File: src/rtl/data_mem_bridge.sv
// data_mem_bridge
//   Bridges the core's single-cycle load/store port to a request/ack memory
//   bus. A request seen in IDLE stalls the core at once, is latched, and is
//   held on the bus in BUSY until the slave acks or errors, or until the
//   timeout runs out. DONE releases the stall for one cycle with the result
//   word, then the bridge returns to IDLE.
//
// Ports
//   clk, rst                  clock, synchronous active-high reset
//   core_addr/wdata/we/re     core request (byte address, lane data, byte enables, load)
//   core_rdata, core_stall    load word returned to the core, pipeline freeze
//   bus_req/addr/be/we/wdata  registered bus request, stable while BUSY
//   bus_ack, bus_rdata        slave completion and load data
//   bus_err                   slave error completion
//   err_sticky, err_addr      latched error/timeout flag and first failing address

module data_mem_bridge #(
  parameter int unsigned TIMEOUT_CYCLES = 255
) (
  input  logic        clk,
  input  logic        rst,
  input  logic [31:0] core_addr,
  input  logic [31:0] core_wdata,
  input  logic [3:0]  core_we,
  input  logic        core_re,
  output logic [31:0] core_rdata,
  output logic        core_stall,
  output logic        bus_req,
  output logic [31:0] bus_addr,
  output logic [3:0]  bus_be,
  output logic        bus_we,
  output logic [31:0] bus_wdata,
  input  logic        bus_ack,
  input  logic [31:0] bus_rdata,
  input  logic        bus_err,
  output logic        err_sticky,
  output logic [31:0] err_addr
);

  typedef enum logic [1:0] {
    IDLE = 2'd0,
    BUSY = 2'd1,
    DONE = 2'd2
  } state_t;

  // The counter is cleared on BUSY entry and holds the number of BUSY cycles
  // already spent, so the last allowed cycle is the one where it equals
  // TIMEOUT_CYCLES-1.
  localparam logic [15:0] CNT_LAST = 16'(TIMEOUT_CYCLES - 1);
  localparam logic [31:0] TIMEOUT_WORD = 32'hDEAD_BEEF;

  state_t      state;
  state_t      state_next;
  logic [15:0] cnt;
  logic [31:0] data_q;
  logic [31:0] lat_addr;   // unaligned core address, kept for err_addr
  logic        req_seen;
  logic        is_store;
  logic        timeout_hit;

  assign req_seen    = core_re | (|core_we);
  assign is_store    = |core_we;
  assign timeout_hit = (cnt == CNT_LAST);
  assign core_rdata  = data_q;

  // State register.
  always_ff @(posedge clk) begin
    // NOTE: sequential state uses non-blocking assignments so every register
    // samples the pre-edge values, independent of process ordering.
    if (rst) state <= IDLE;
    else     state <= state_next;
  end

  // Next state and stall. bus_ack/bus_err only matter in BUSY; DONE never
  // looks at the core request, so a held request is not reissued.
  always_comb begin
    // NOTE: defaults first, so every path assigns every output and no latch
    // is inferred.
    state_next = state;
    core_stall = 1'b0;
    unique case (state)
      IDLE: begin
        if (req_seen) begin
          core_stall = 1'b1;
          state_next = BUSY;
        end
      end
      BUSY: begin
        core_stall = 1'b1;
        if (bus_ack || bus_err || timeout_hit) state_next = DONE;
      end
      DONE:    state_next = IDLE;
      default: state_next = IDLE;
    endcase
    // Reset abandons any transfer and must not hold the core frozen.
    if (rst) core_stall = 1'b0;
  end

  // Request latch, completion capture, timeout counter and error log.
  always_ff @(posedge clk) begin
    if (rst) begin
      bus_req    <= 1'b0;
      bus_we     <= 1'b0;
      bus_be     <= 4'b0000;
      bus_addr   <= 32'h0;
      bus_wdata  <= 32'h0;
      lat_addr   <= 32'h0;
      data_q     <= 32'h0;
      cnt        <= 16'h0;
      err_sticky <= 1'b0;
      err_addr   <= 32'h0;
    end else begin
      unique case (state)
        IDLE: begin
          if (req_seen) begin
            bus_req   <= 1'b1;
            bus_addr  <= {core_addr[31:2], 2'b00};
            bus_wdata <= core_wdata;
            lat_addr  <= core_addr;
            cnt       <= 16'h0;
            // A store wins over a simultaneous load.
            bus_we    <= is_store;
            bus_be    <= is_store ? core_we : 4'b1111;
          end
        end
        BUSY: begin
          // Completion priority: ack, then err, then timeout.
          if (bus_ack) begin
            bus_req <= 1'b0;
            if (!bus_we) data_q <= bus_rdata;
          end else if (bus_err || timeout_hit) begin
            bus_req    <= 1'b0;
            data_q     <= bus_err ? 32'h0 : TIMEOUT_WORD;
            err_sticky <= 1'b1;
            if (!err_sticky) err_addr <= lat_addr;
          end else begin
            cnt <= cnt + 16'd1;
          end
        end
        default: ;
      endcase
    end
  end

endmodule

File: config.mk
export PLATFORM = ihp-sg13g2
export DESIGN_NAME = data_mem_bridge
export DESIGN_NICKNAME = d
export VERILOG_FILES = /design/src/rtl/data_mem_bridge.sv
export SDC_FILE = /design/constraint.sdc
export NUM_CORES = 1
export LEC_CHECK = 0
export ABC_AREA = 0
export BUFFER_PORTS_ARGS = -buffer_cell sg13g2_buf_2
export CAP_MARGIN = 20
export CORE_ASPECT_RATIO = 1.75
export CORE_UTILIZATION = 55
export DETAILED_ROUTE_END_ITERATION = 10
export GPL_TIMING_DRIVEN = 0
export PLACE_DENSITY_LB_ADDON = 0.08
export RECOVER_POWER = 50
export SYNTH_ARGS = -nofsm -noshare
export SYNTH_HDL_FRONTEND = slang
export SYNTH_SLANG_ARGS = --single-unit
File: constraint.sdc
create_clock -name clk -period 3.2 [get_ports clk]
set_input_delay 0.48 -clock clk [delete_from_list [all_inputs] [get_ports clk]]
set_output_delay 0.48 -clock clk [all_outputs]
set_load 0.02 [all_outputs]
==> impl_metrics.json, run 1 <==
{
  "status": "complete, but fails checks",
  "violations": "fanout limit",
  "core_um2": 23300,
  "tightest_slew_ns": 0.478,
  "relSlewSlack": 0.809,
  "antenna_cells": 0,
  "via_per_inst": 5.15,
  "cts.htree.levels": 5,
  "fanout_violations": 1,
  "multi_input_area_um2": 4670,
  "cts_root_buffer": "buf_8",
  "drtAntennaViolNets": 0,
  "powerDensity_nw_per_um2": 302,
  "grt_max_degree": 17,
  "io_buffer_count": 237,
  "ctsResizeCount": 0,
  "post_cts.repair.setup_buffers": 0,
  "drtIter0Drc": 369,
  "die_w_um": 152,
  "synth_top_area_frac": 0.572,
  "grt_pass1_wl_um": 47400,
  "drive_gt1_frac": 0.126,
  "path_cells": "nand4_1 > nor4_1 > a21oi_2 > nor4_2 > buf_8 > buf_1 > mux2_1",
  "drv_slew": 0,
  "skew_ns": 0.00904,
  "syn2layout_area_growth_pct": 37.5,
  "routedWlPerCell_um": 24.9,
  "overflow": 0,
  "synth_cell_types": 27,
  "wirelength_um": 31500,
  "start_util": 0.563,
  "cts_tree": "done",
  "nFillCells": 1083,
  "drt_pass1_iterations": 5,
  "period_needed_ns": 2.09,
  "synth_area_leaders": "dfrbpq_1, nand2_1, a21oi_1",
  "layout.nets": 1363,
  "synth_flop_cell": "dfrbpq_1",
  "place_ws_ns": 1.07,
  "fp-row-count": 53,
  "clk_pin_slew_ns": 0.03,
  "vias": 6507,
  "rsz0062_at_grt": "false",
  "synth_area_leader_cell": "dfrbpq_1",
  "clockBufferDepth": 3,
  "slowest_delay_ns": 0.40,
  "ys.warnings.count": 1,
  "cts_hold_buf": 0,
  "antenna_found_initial": 0,
  "synth_seq_area_share": 0.572,
  "end_kind": "register",
  "dp_hpwl_um": 25500,
  "netlist_area_um2": 13100,
  "regArea_um2": 7500,
  "crit_required_ns": 3.44,
  "arrival_ns": 2.33,
  "grt_use_total": 0.117,
  "min_path_type": "in -> reg",
  "criticalPathCategory": "reg -> reg",
  "irDropWorstVdd_mv": 5.13,
  "fin_tns_setup_ns": 0,
  "cts_sinks": 153,
  "nWellTaps": 0,
  "syn_avg_cell_area_um2": 17.1,
  "final_area_um2": 18000,
  "clk_latency_ns": 0.37,
  "gp_congestion": 0.576,
  "dieArea_um2": 36300,
  "power.static_leakage_nw": 431,
  "path_delay_family": "simple AND/OR/NAND/NOR gates",
  "netlist_instances": 767,
  "synth_seq_cells": 153,
  "final-setup-viol-count": 0,
  "path_max_fanout": 8,
  "yosysMostFrequentCell": "nand2_1",
  "grt_pass1_vias": 6471,
  "cap_violations": 0,
  "timing.fmax_mhz": 478,
  "die_y_um": 239,
  "finalWorstSetupSlack_ns": 1.11,
  "ios": 241,
  "drcViolationCount": 0,
  "synthTopCellsByCount": "nand2_1, dfrbpq_1, a21oi_1",
  "min_period_over_period": 0.654,
  "placed_area_um2": 16700,
  "critPathLaunchType": "register",
  "cp_slowest_cell": "nor4_2",
  "numCtsBuffers": 49,
  "hold_viol_final": 0,
  "critPathBufInv": 2
}
==> layer usage <==
layer | routed length (µm) | GRT usage | vias up
Metal1 | - | - | 3463
Metal5 | 11 | 0 | -
Metal3 | 12600 | 0.163 | 122
Metal2 | 17900 | 0.322 | 2920
Metal4 | 973 | 0.00287 | 2
==> where the power goes <==
part | switching (mW) | internal, mW | total, mW
clock | 0.668 | 1.49 | 2.15
sequential | 0.0402 | 2.74 | 2.78
combinational | 0.318 | 0.184 | 0.503
total | 1.03 | 4.41 | 5.44
==> cell families after synthesis <==
group / synth area share
simple gates: 0.188
other cells: 0.00111
compound gates: 0.108
flops: 0.572
mux: 0.0610
buf+inv: 0.0690
==> worst register-to-register path, stage delays in order, from the launching register on <==
cell,delay (ns)
dfrbpq_1,0.22
nand4_1,0.20
nor4_1,0.37
a21oi_2,0.14
nor4_2,0.40
buf_8,0.19
buf_1,0.24
mux2_1,0.22
==> registers in the layout, indices dropped and copies added, names as in the netlist <==
signal	count
bus_req	1
bus_we	1
err_addr	32
core_rdata	32
bus_be	4
cnt	16
bus_wdata	32
err_sticky	1
lat_addr	32
state	2
==> area by class of cell <==
type	count	share of cell area
sequential	153	0.416
multi-input combinational	485	0.259
timing repair buffer	287	0.126
clock buffer	49	0.0835
tie	155	0.0625
buffer	89	0.0386
inverter	38	0.0115
clock inverter	7	0.00212
==> through the flow <==
stage | hold WS (ns) | cells | power (mW) | util
2_1_floorplan | 0.276 | 920 | 3.08 | -
4_1_cts | 0.261 | 1263 | 5.47 | 0.785
6_report | 0.287 | 1263 | 5.44 | 0.774
3_5_place_dp | 0.288 | 1207 | 3.32 | 0.718
5_1_grt | 0.254 | 1263 | 5.59 | 0.774
3_3_place_gp | 0.286 | 1157 | 3.28 | 0.703
==> path summary, 6_finish.rpt <==
check	start	cells past startpoint	to	slack (ns)
worst max-delay path	cnt[6]	7	err_addr[20]	1.11
worst min-delay path	core_addr[17]	3	lat_addr[17]	0.29
worst max register to register	cnt[6]	7	err_addr[20]	1.11
worst min register to register	bus_wdata[3]	2	bus_wdata[3]	0.29
==> layout by cell type, fill, tap and decap left out, drive strengths merged, types with 4 or more instances in the layout <==
cell type	count
nand3	4
nor3	4
buf	425
nand2	169
mux2	44
nand2b	6
a21oi	92
nand4	4
dfrbpq	153
nor4	4
and2	14
or2	7
inv	45
tiehi	153
a221oi	29
nor2b	64
o21ai	13
nor2	25
Note: power is estimated with default switching activity, not from simulation.
==> inputs of run 2 (changes only) <==
- CORE_UTILIZATION: 55 -> 47
- clock period: 3.2 -> 1.7 ns (I/O delays scaled with it)
==> run 2 against run 1 <==
Net effect: the run still ends with fanout limit unresolved; register-to-register slack got worse by 1.0 ns; worst hold slack got worse by 0.23 ns; count of clock-buffer cells in the layout unchanged; clock power rose by 89%; routed wire length grew 0.76%; final cell count up 0.40%; largest power group unchanged; highest routed layer unchanged.
==> impl_metrics.json, run 2 (synthesis results as in run 1) <==
{
  "antenna_found_initial": 0,
  "relSlewSlack": 0.854,
  "top_usage_layer": "Metal2",
  "grt_pass1_wl_um": 48100,
  "rsz0062_at_grt": "false",
  "finalWorstSetupSlack_ns": 0.0813,
  "overflow": 0,
  "final_area_um2": 18100,
  "arrival_ns": 1.87,
  "cts_tree": "done",
  "path_max_fanout": 8,
  "cts_hold_buf": 0,
  "r2r_start": "cnt[6]",
  "dp.cells": 1207,
  "r2r_slack_ns": 0.08,
  "die_y_um": 256,
  "clockBufferDepth": 3,
  "syn2layout_area_growth_pct": 38.3,
  "io_buffer_count": 237,
  "place_ws_ns": -0.311,
  "drv_slew": 0,
  "die_w_um": 161,
  "min_period_over_period": 0.952,
  "status": "complete, but fails checks",
  "min_path_type": "in -> reg",
  "powerDensity_nw_per_um2": 565,
  "routedWlPerCell_um": 25.0,
  "end_kind": "register",
  "ios": 241,
  "clk_pin_slew_ns": 0.03,
  "irDropWorstVdd_mv": 15.1,
  "dieArea_um2": 41200,
  "grt_use_metal4": 0.00218,
  "via_per_inst": 5.06,
  "cap_violations": 0,
  "core_um2": 27600,
  "grt_use_total": 0.105,
  "crit_required_ns": 1.95,
  "min-delay-start": "core_wdata[26]",
  "gr-usage-metal3": 0.152,
  "fin_worst_hold_slack_ns": 0.0568,
  "placed_area_um2": 16700,
  "antenna_cells": 0,
  "wirelength_um": 31700,
  "final-setup-viol-count": 0,
  "timing.fmax_mhz": 618,
  "slowest_delay_ns": 0.21,
  "grt_max_degree": 17,
  "path_cells": "nand4_1 > buf_2 > nor4_2 > buf_1 > a21oi_2 > nor4_2 > buf_8 > buf_8 > buf_2 > mux2_1",
  "violations": "fanout limit",
  "dp_hpwl_um": 25700,
  "nWellTaps": 0,
  "cts.htree.levels": 5,
  "layout_commonest_cell": "buf_1",
  "drcViolationCount": 0,
  "vias": 6411,
  "fp-row-count": 58,
  "power.static_leakage_nw": 672,
  "start_util": 0.475,
  "numCtsBuffers": 49,
  "critical_path.startpoint": "cnt[6]",
  "fanout_violations": 1,
  "path_delay_family": "buffers and inverters",
  "drtIter0Drc": 271,
  "grt_pass1_vias": 6642,
  "gp_congestion": 0.572,
  "period_needed_ns": 1.62,
  "layout.nets": 1368,
  "drive_gt1_frac": 0.135,
  "metal2_usage": 0.279,
  "cts_sinks": 153,
  "hold_viol_final": 0,
  "total_power_mw": 10.2,
  "clk_latency_ns": 0.37,
  "critPathLaunchType": "register",
  "critPathBufInv": 5,
  "final_cells": 1268,
  "criticalPathCategory": "reg -> reg",
  "skew_ns": 0.00633,
  "cts_root_buffer": "buf_8",
  "drt_pass1_iterations": 4,
  "cp_slowest_cell": "dfrbpq_1",
  "tightest_slew_ns": 0.367,
  "final_cell_mix": "buf_1, nand2_1, dfrbpq_1, tiehi, buf_2",
  "drtAntennaViolNets": 0
}
## run 2: cell types whose count changed in the layout (fill, tap and decap cells not counted)
cell    delta
buf_1      -5
buf_2      +7
buf_4      +2
buf_8      +1
nor4_1     -2
nor4_2     +2
## run 2: repair_timing
action / in CTS / in global routing
setup buffers: 3 / 2
setup endpoints to repair: 42 / 65
gates resized for setup: 3 / 7
pin swaps: 2 / 2
## run 2: per-stage QoR
step / utilization / TNS (ns)
2_1_floorplan: - / 0
3_3_place_gp: 0.593 / -2.25
3_5_place_dp: 0.606 / -21.06
4_1_cts: 0.664 / 0
5_1_grt: 0.657 / 0
6_report: 0.657 / 0
## run 2: final cells by class
type	instances	area [µm²]
flip-flops and latches	153	7500
multi-input cells	485	4690
repair buffers	292	2350
plain buffers	89	699
fillers	1528	9470
clock inverters	7	38.1
clock buffers	49	1500
tie cells	155	1120
inverters	38	207
## run 2: tightest hold or removal path, delay by kind of cell
| family | cells | cell delay (ns) |
|---|---|---|
| buf+inv | 1 | 0.06 |
| simple gates | 1 | 0.03 |
| compound gates | 1 | 0.05 |
## run 2: report_power, final
group          switching (mW)  internal (mW)
clock                    1.26           2.80
sequential             0.0734           5.15
combinational           0.600          0.352
## run 2: path summary, 6_finish.rpt
path,to,depth (start not counted)
hold reg to reg,bus_wdata[19],2
hold / removal,bus_wdata[26],3
setup reg to reg,err_addr[31],10
setup / recovery,err_addr[31],10
## run 2: per-layer routing
metal	wire, µm	share of wire	vias to the layer above
Metal1	-	-	3464
Metal2	17900	0.57	2863
Metal3	13200	0.42	81
Metal4	537	0.017	3
Metal5	38	0.0012	-
==> inputs of run 3 (changes only) <==
- ABC_AREA: 0 -> 1
- CORE_UTILIZATION: 47 -> 55
- clock period: 1.7 -> 1.96 ns (I/O delays scaled with it)
==> run 3 against run 2 <==
Net effect: power down 12%; routed wire length down 1.1%; critical path type is now in -> reg; global-route usage up 1.7 points; the run still ends with fanout limit unresolved; worst setup slack better by 0.11 ns; final area down 3.9%; largest power group unchanged; combinational power down 6.1%; first-iteration DRC count up 31%.
==> impl_metrics.json, run 3 <==
{
  "r2r-end": "err_addr[27]",
  "ys.warnings.count": 1,
  "grt_max_degree": 17,
  "final_cell_mix": "buf_1, a21oi_1, dfrbpq_1, tiehi, o21ai_1",
  "top_usage_layer": "Metal2",
  "clockBufferDepth": 3,
  "cts.htree.levels": 5,
  "drive_gt1_frac": 0.154,
  "criticalPathCategory": "in -> reg",
  "cp_slowest_cell": "nor4_1",
  "drcViolationCount": 0,
  "rr_worst_depth": 14,
  "skew_ns": 0.00825,
  "path_depth": 11,
  "core_um2": 22400,
  "drv_slew": 0,
  "clk_latency_ns": 0.37,
  "ctsResizeCount": 0,
  "synth_seq_cells": 153,
  "syn_avg_cell_area_um2": 16.5,
  "layout.nets": 1354,
  "nWellTaps": 0,
  "synth_seq_area_share": 0.598,
  "path_cells": "buf_2 > nor4_1 > nand2b_1 > nand2_1 > buf_1 > buf_1 > buf_1 > buf_2 > buf_1 > o21ai_1 > a21oi_1",
  "dr_wl_metal3_um": 13200,
  "critPathLaunchType": "input port",
  "r2r_slack_ns": 0.20,
  "metal2_usage": 0.317,
  "path_max_fanout": 8,
  "drt_pass1_iterations": 4,
  "critical_path.startpoint": "core_we[2]",
  "layout_commonest_cell": "buf_1",
  "drtAntennaViolNets": 0,
  "die_y_um": 235,
  "vias": 6517,
  "gp_congestion": 0.568,
  "grt_pass1_wl_um": 47100,
  "violations": "fanout limit",
  "via_per_inst": 5.20,
  "cts_root_buffer": "buf_8",
  "rsz0062_at_grt": "false",
  "dr_wl_metal4_um": 949,
  "arrival_ns": 2.00,
  "power.static_leakage_nw": 409,
  "cts_sinks": 153,
  "synthTopCellsByCount": "a21oi_1, dfrbpq_1, o21ai_1",
  "wirelength_um": 31300,
  "final-setup-viol-count": 0,
  "grt_pass1_vias": 6594,
  "netlist_instances": 760,
  "dp_hpwl_um": 25100,
  "path_delay_family": "buffers and inverters",
  "netlist_area_um2": 12500,
  "crit_top_cell": "buf_1",
  "min_path_type": "in -> reg",
  "post_cts.repair.setup_buffers": 0,
  "synth_area_leader_cell": "dfrbpq_1",
  "endpoint": "bus_wdata[29]",
  "routedWlPerCell_um": 25.0,
  "fin_tns_setup_ns": 0,
  "dieArea_um2": 35000,
  "numCtsBuffers": 49,
  "irDropWorstVdd_mv": 9.92,
  "antenna_cells": 0,
  "io_buffer_count": 236,
  "die_w_um": 149,
  "r2r_start": "cnt[5]",
  "hold_viol_final": 0,
  "synth_area_leaders": "dfrbpq_1, a21oi_1, o21ai_1",
  "timing.fmax_mhz": 566,
  "gr-usage-metal3": 0.179,
  "period_needed_ns": 1.77,
  "status": "complete, but fails checks",
  "critPathBufInv": 6,
  "ios": 241,
  "synth_flop_cell": "dfrbpq_1",
  "nFillCells": 1060,
  "fp-row-count": 52,
  "start_util": 0.560,
  "grt_use_metal4": 0.00437,
  "synth_cell_types": 29,
  "drtIter0Drc": 354,
  "final_cells": 1254,
  "grt_use_total": 0.122,
  "cts_hold_buf": 0,
  "fanout_violations": 1,
  "cap_violations": 0,
  "dp.cells": 1198,
  "cts_tree": "done",
  "yosysMostFrequentCell": "a21oi_1",
  "syn2layout_area_growth_pct": 38.9,
  "relSlewSlack": 0.897,
  "antenna_found_initial": 0,
  "crit_required_ns": 2.19,
  "powerDensity_nw_per_um2": 518,
  "overflow": 0,
  "min_period_over_period": 0.901,
  "tightest_slew_ns": 0.258,
  "metal2_length_um": 17200,
  "clk_pin_slew_ns": 0.03,
  "end_kind": "register",
  "slowest_delay_ns": 0.25,
  "synth_top_area_frac": 0.598
}
==> run 3: final cells by class <==
type                            count  area (µm²)  share of cell area
Buffer                             83         715              0.0411
Clock buffer                       49        1500              0.0865
Clock inverter                      7        38.1             0.00219
Inverter                          126         695              0.0399
Multi-Input combinational cell    396        3570               0.205
Sequential cell                   153        7500               0.431
Tie cell                          155        1120              0.0647
Timing Repair Buffer              285        2260               0.130
==> run 3: cells by family (layout without fill, tap and decap cells) <==
group,after synthesis,after routing,share of synthesized area
simple gates,96,96,0.0672
buf+inv,209,550,0.114
compound gates,299,299,0.218
xor+xnor,1,1,0.00116
flops,153,153,0.598
other cells,2,155,0.00116
==> run 3: layer usage <==
layer   share of wire  vias to the layer above
Metal4          0.030                        0
Metal5              0                        -
Metal2           0.55                     2929
Metal3           0.42                      151
Metal1              -                     3437
==> run 3: worst min-delay path by stage <==
stage                  start        endpoint  slack, ns  cells after the start
2_1_floorplan    lat_addr[0]     lat_addr[0]       0.27                      2
3_3_place_gp     err_addr[1]     err_addr[1]       0.28                      2
3_5_place_dp   bus_wdata[18]   bus_wdata[18]       0.28                      2
4_1_cts        bus_rdata[20]  core_rdata[20]       0.09                      3
5_1_grt           core_we[1]       bus_be[1]       0.09                      3
6_report       bus_rdata[20]  core_rdata[20]       0.11                      3
==> run 3: worst min-delay path, delay by kind of cell <==
| kind | cells | cell delay [ns] |
|---|---|---|
| AOI/OAI and AO/OA | 1 | 0.05 |
| buffers and inverters | 1 | 0.06 |
| and+or+nand+nor | 1 | 0.04 |
==> run 3: report_power, final <==
| group | internal [mW] | total, mW | switching, mW |
|---|---|---|---|
| logic | 0.301 | 0.894 | 0.593 |
| clock network | 2.43 | 3.49 | 1.07 |
| registers | 4.54 | 4.63 | 0.0889 |
==> run 3: per-stage QoR <==
stage          worst slack, ns  utilization  power [mW]  cell area (µm²)  hold WS [ns]
6_report                 0.194        0.778        9.02            17400         0.109
3_5_place_dp           0.00832        0.722        5.60            16100         0.278
2_1_floorplan            0.820            -        5.16            13600         0.268
5_1_grt                 0.0402        0.778        9.29            17400        0.0935
3_3_place_gp             0.492        0.706        5.54            15800         0.275
4_1_cts                  0.239        0.790        9.10            17700        0.0925
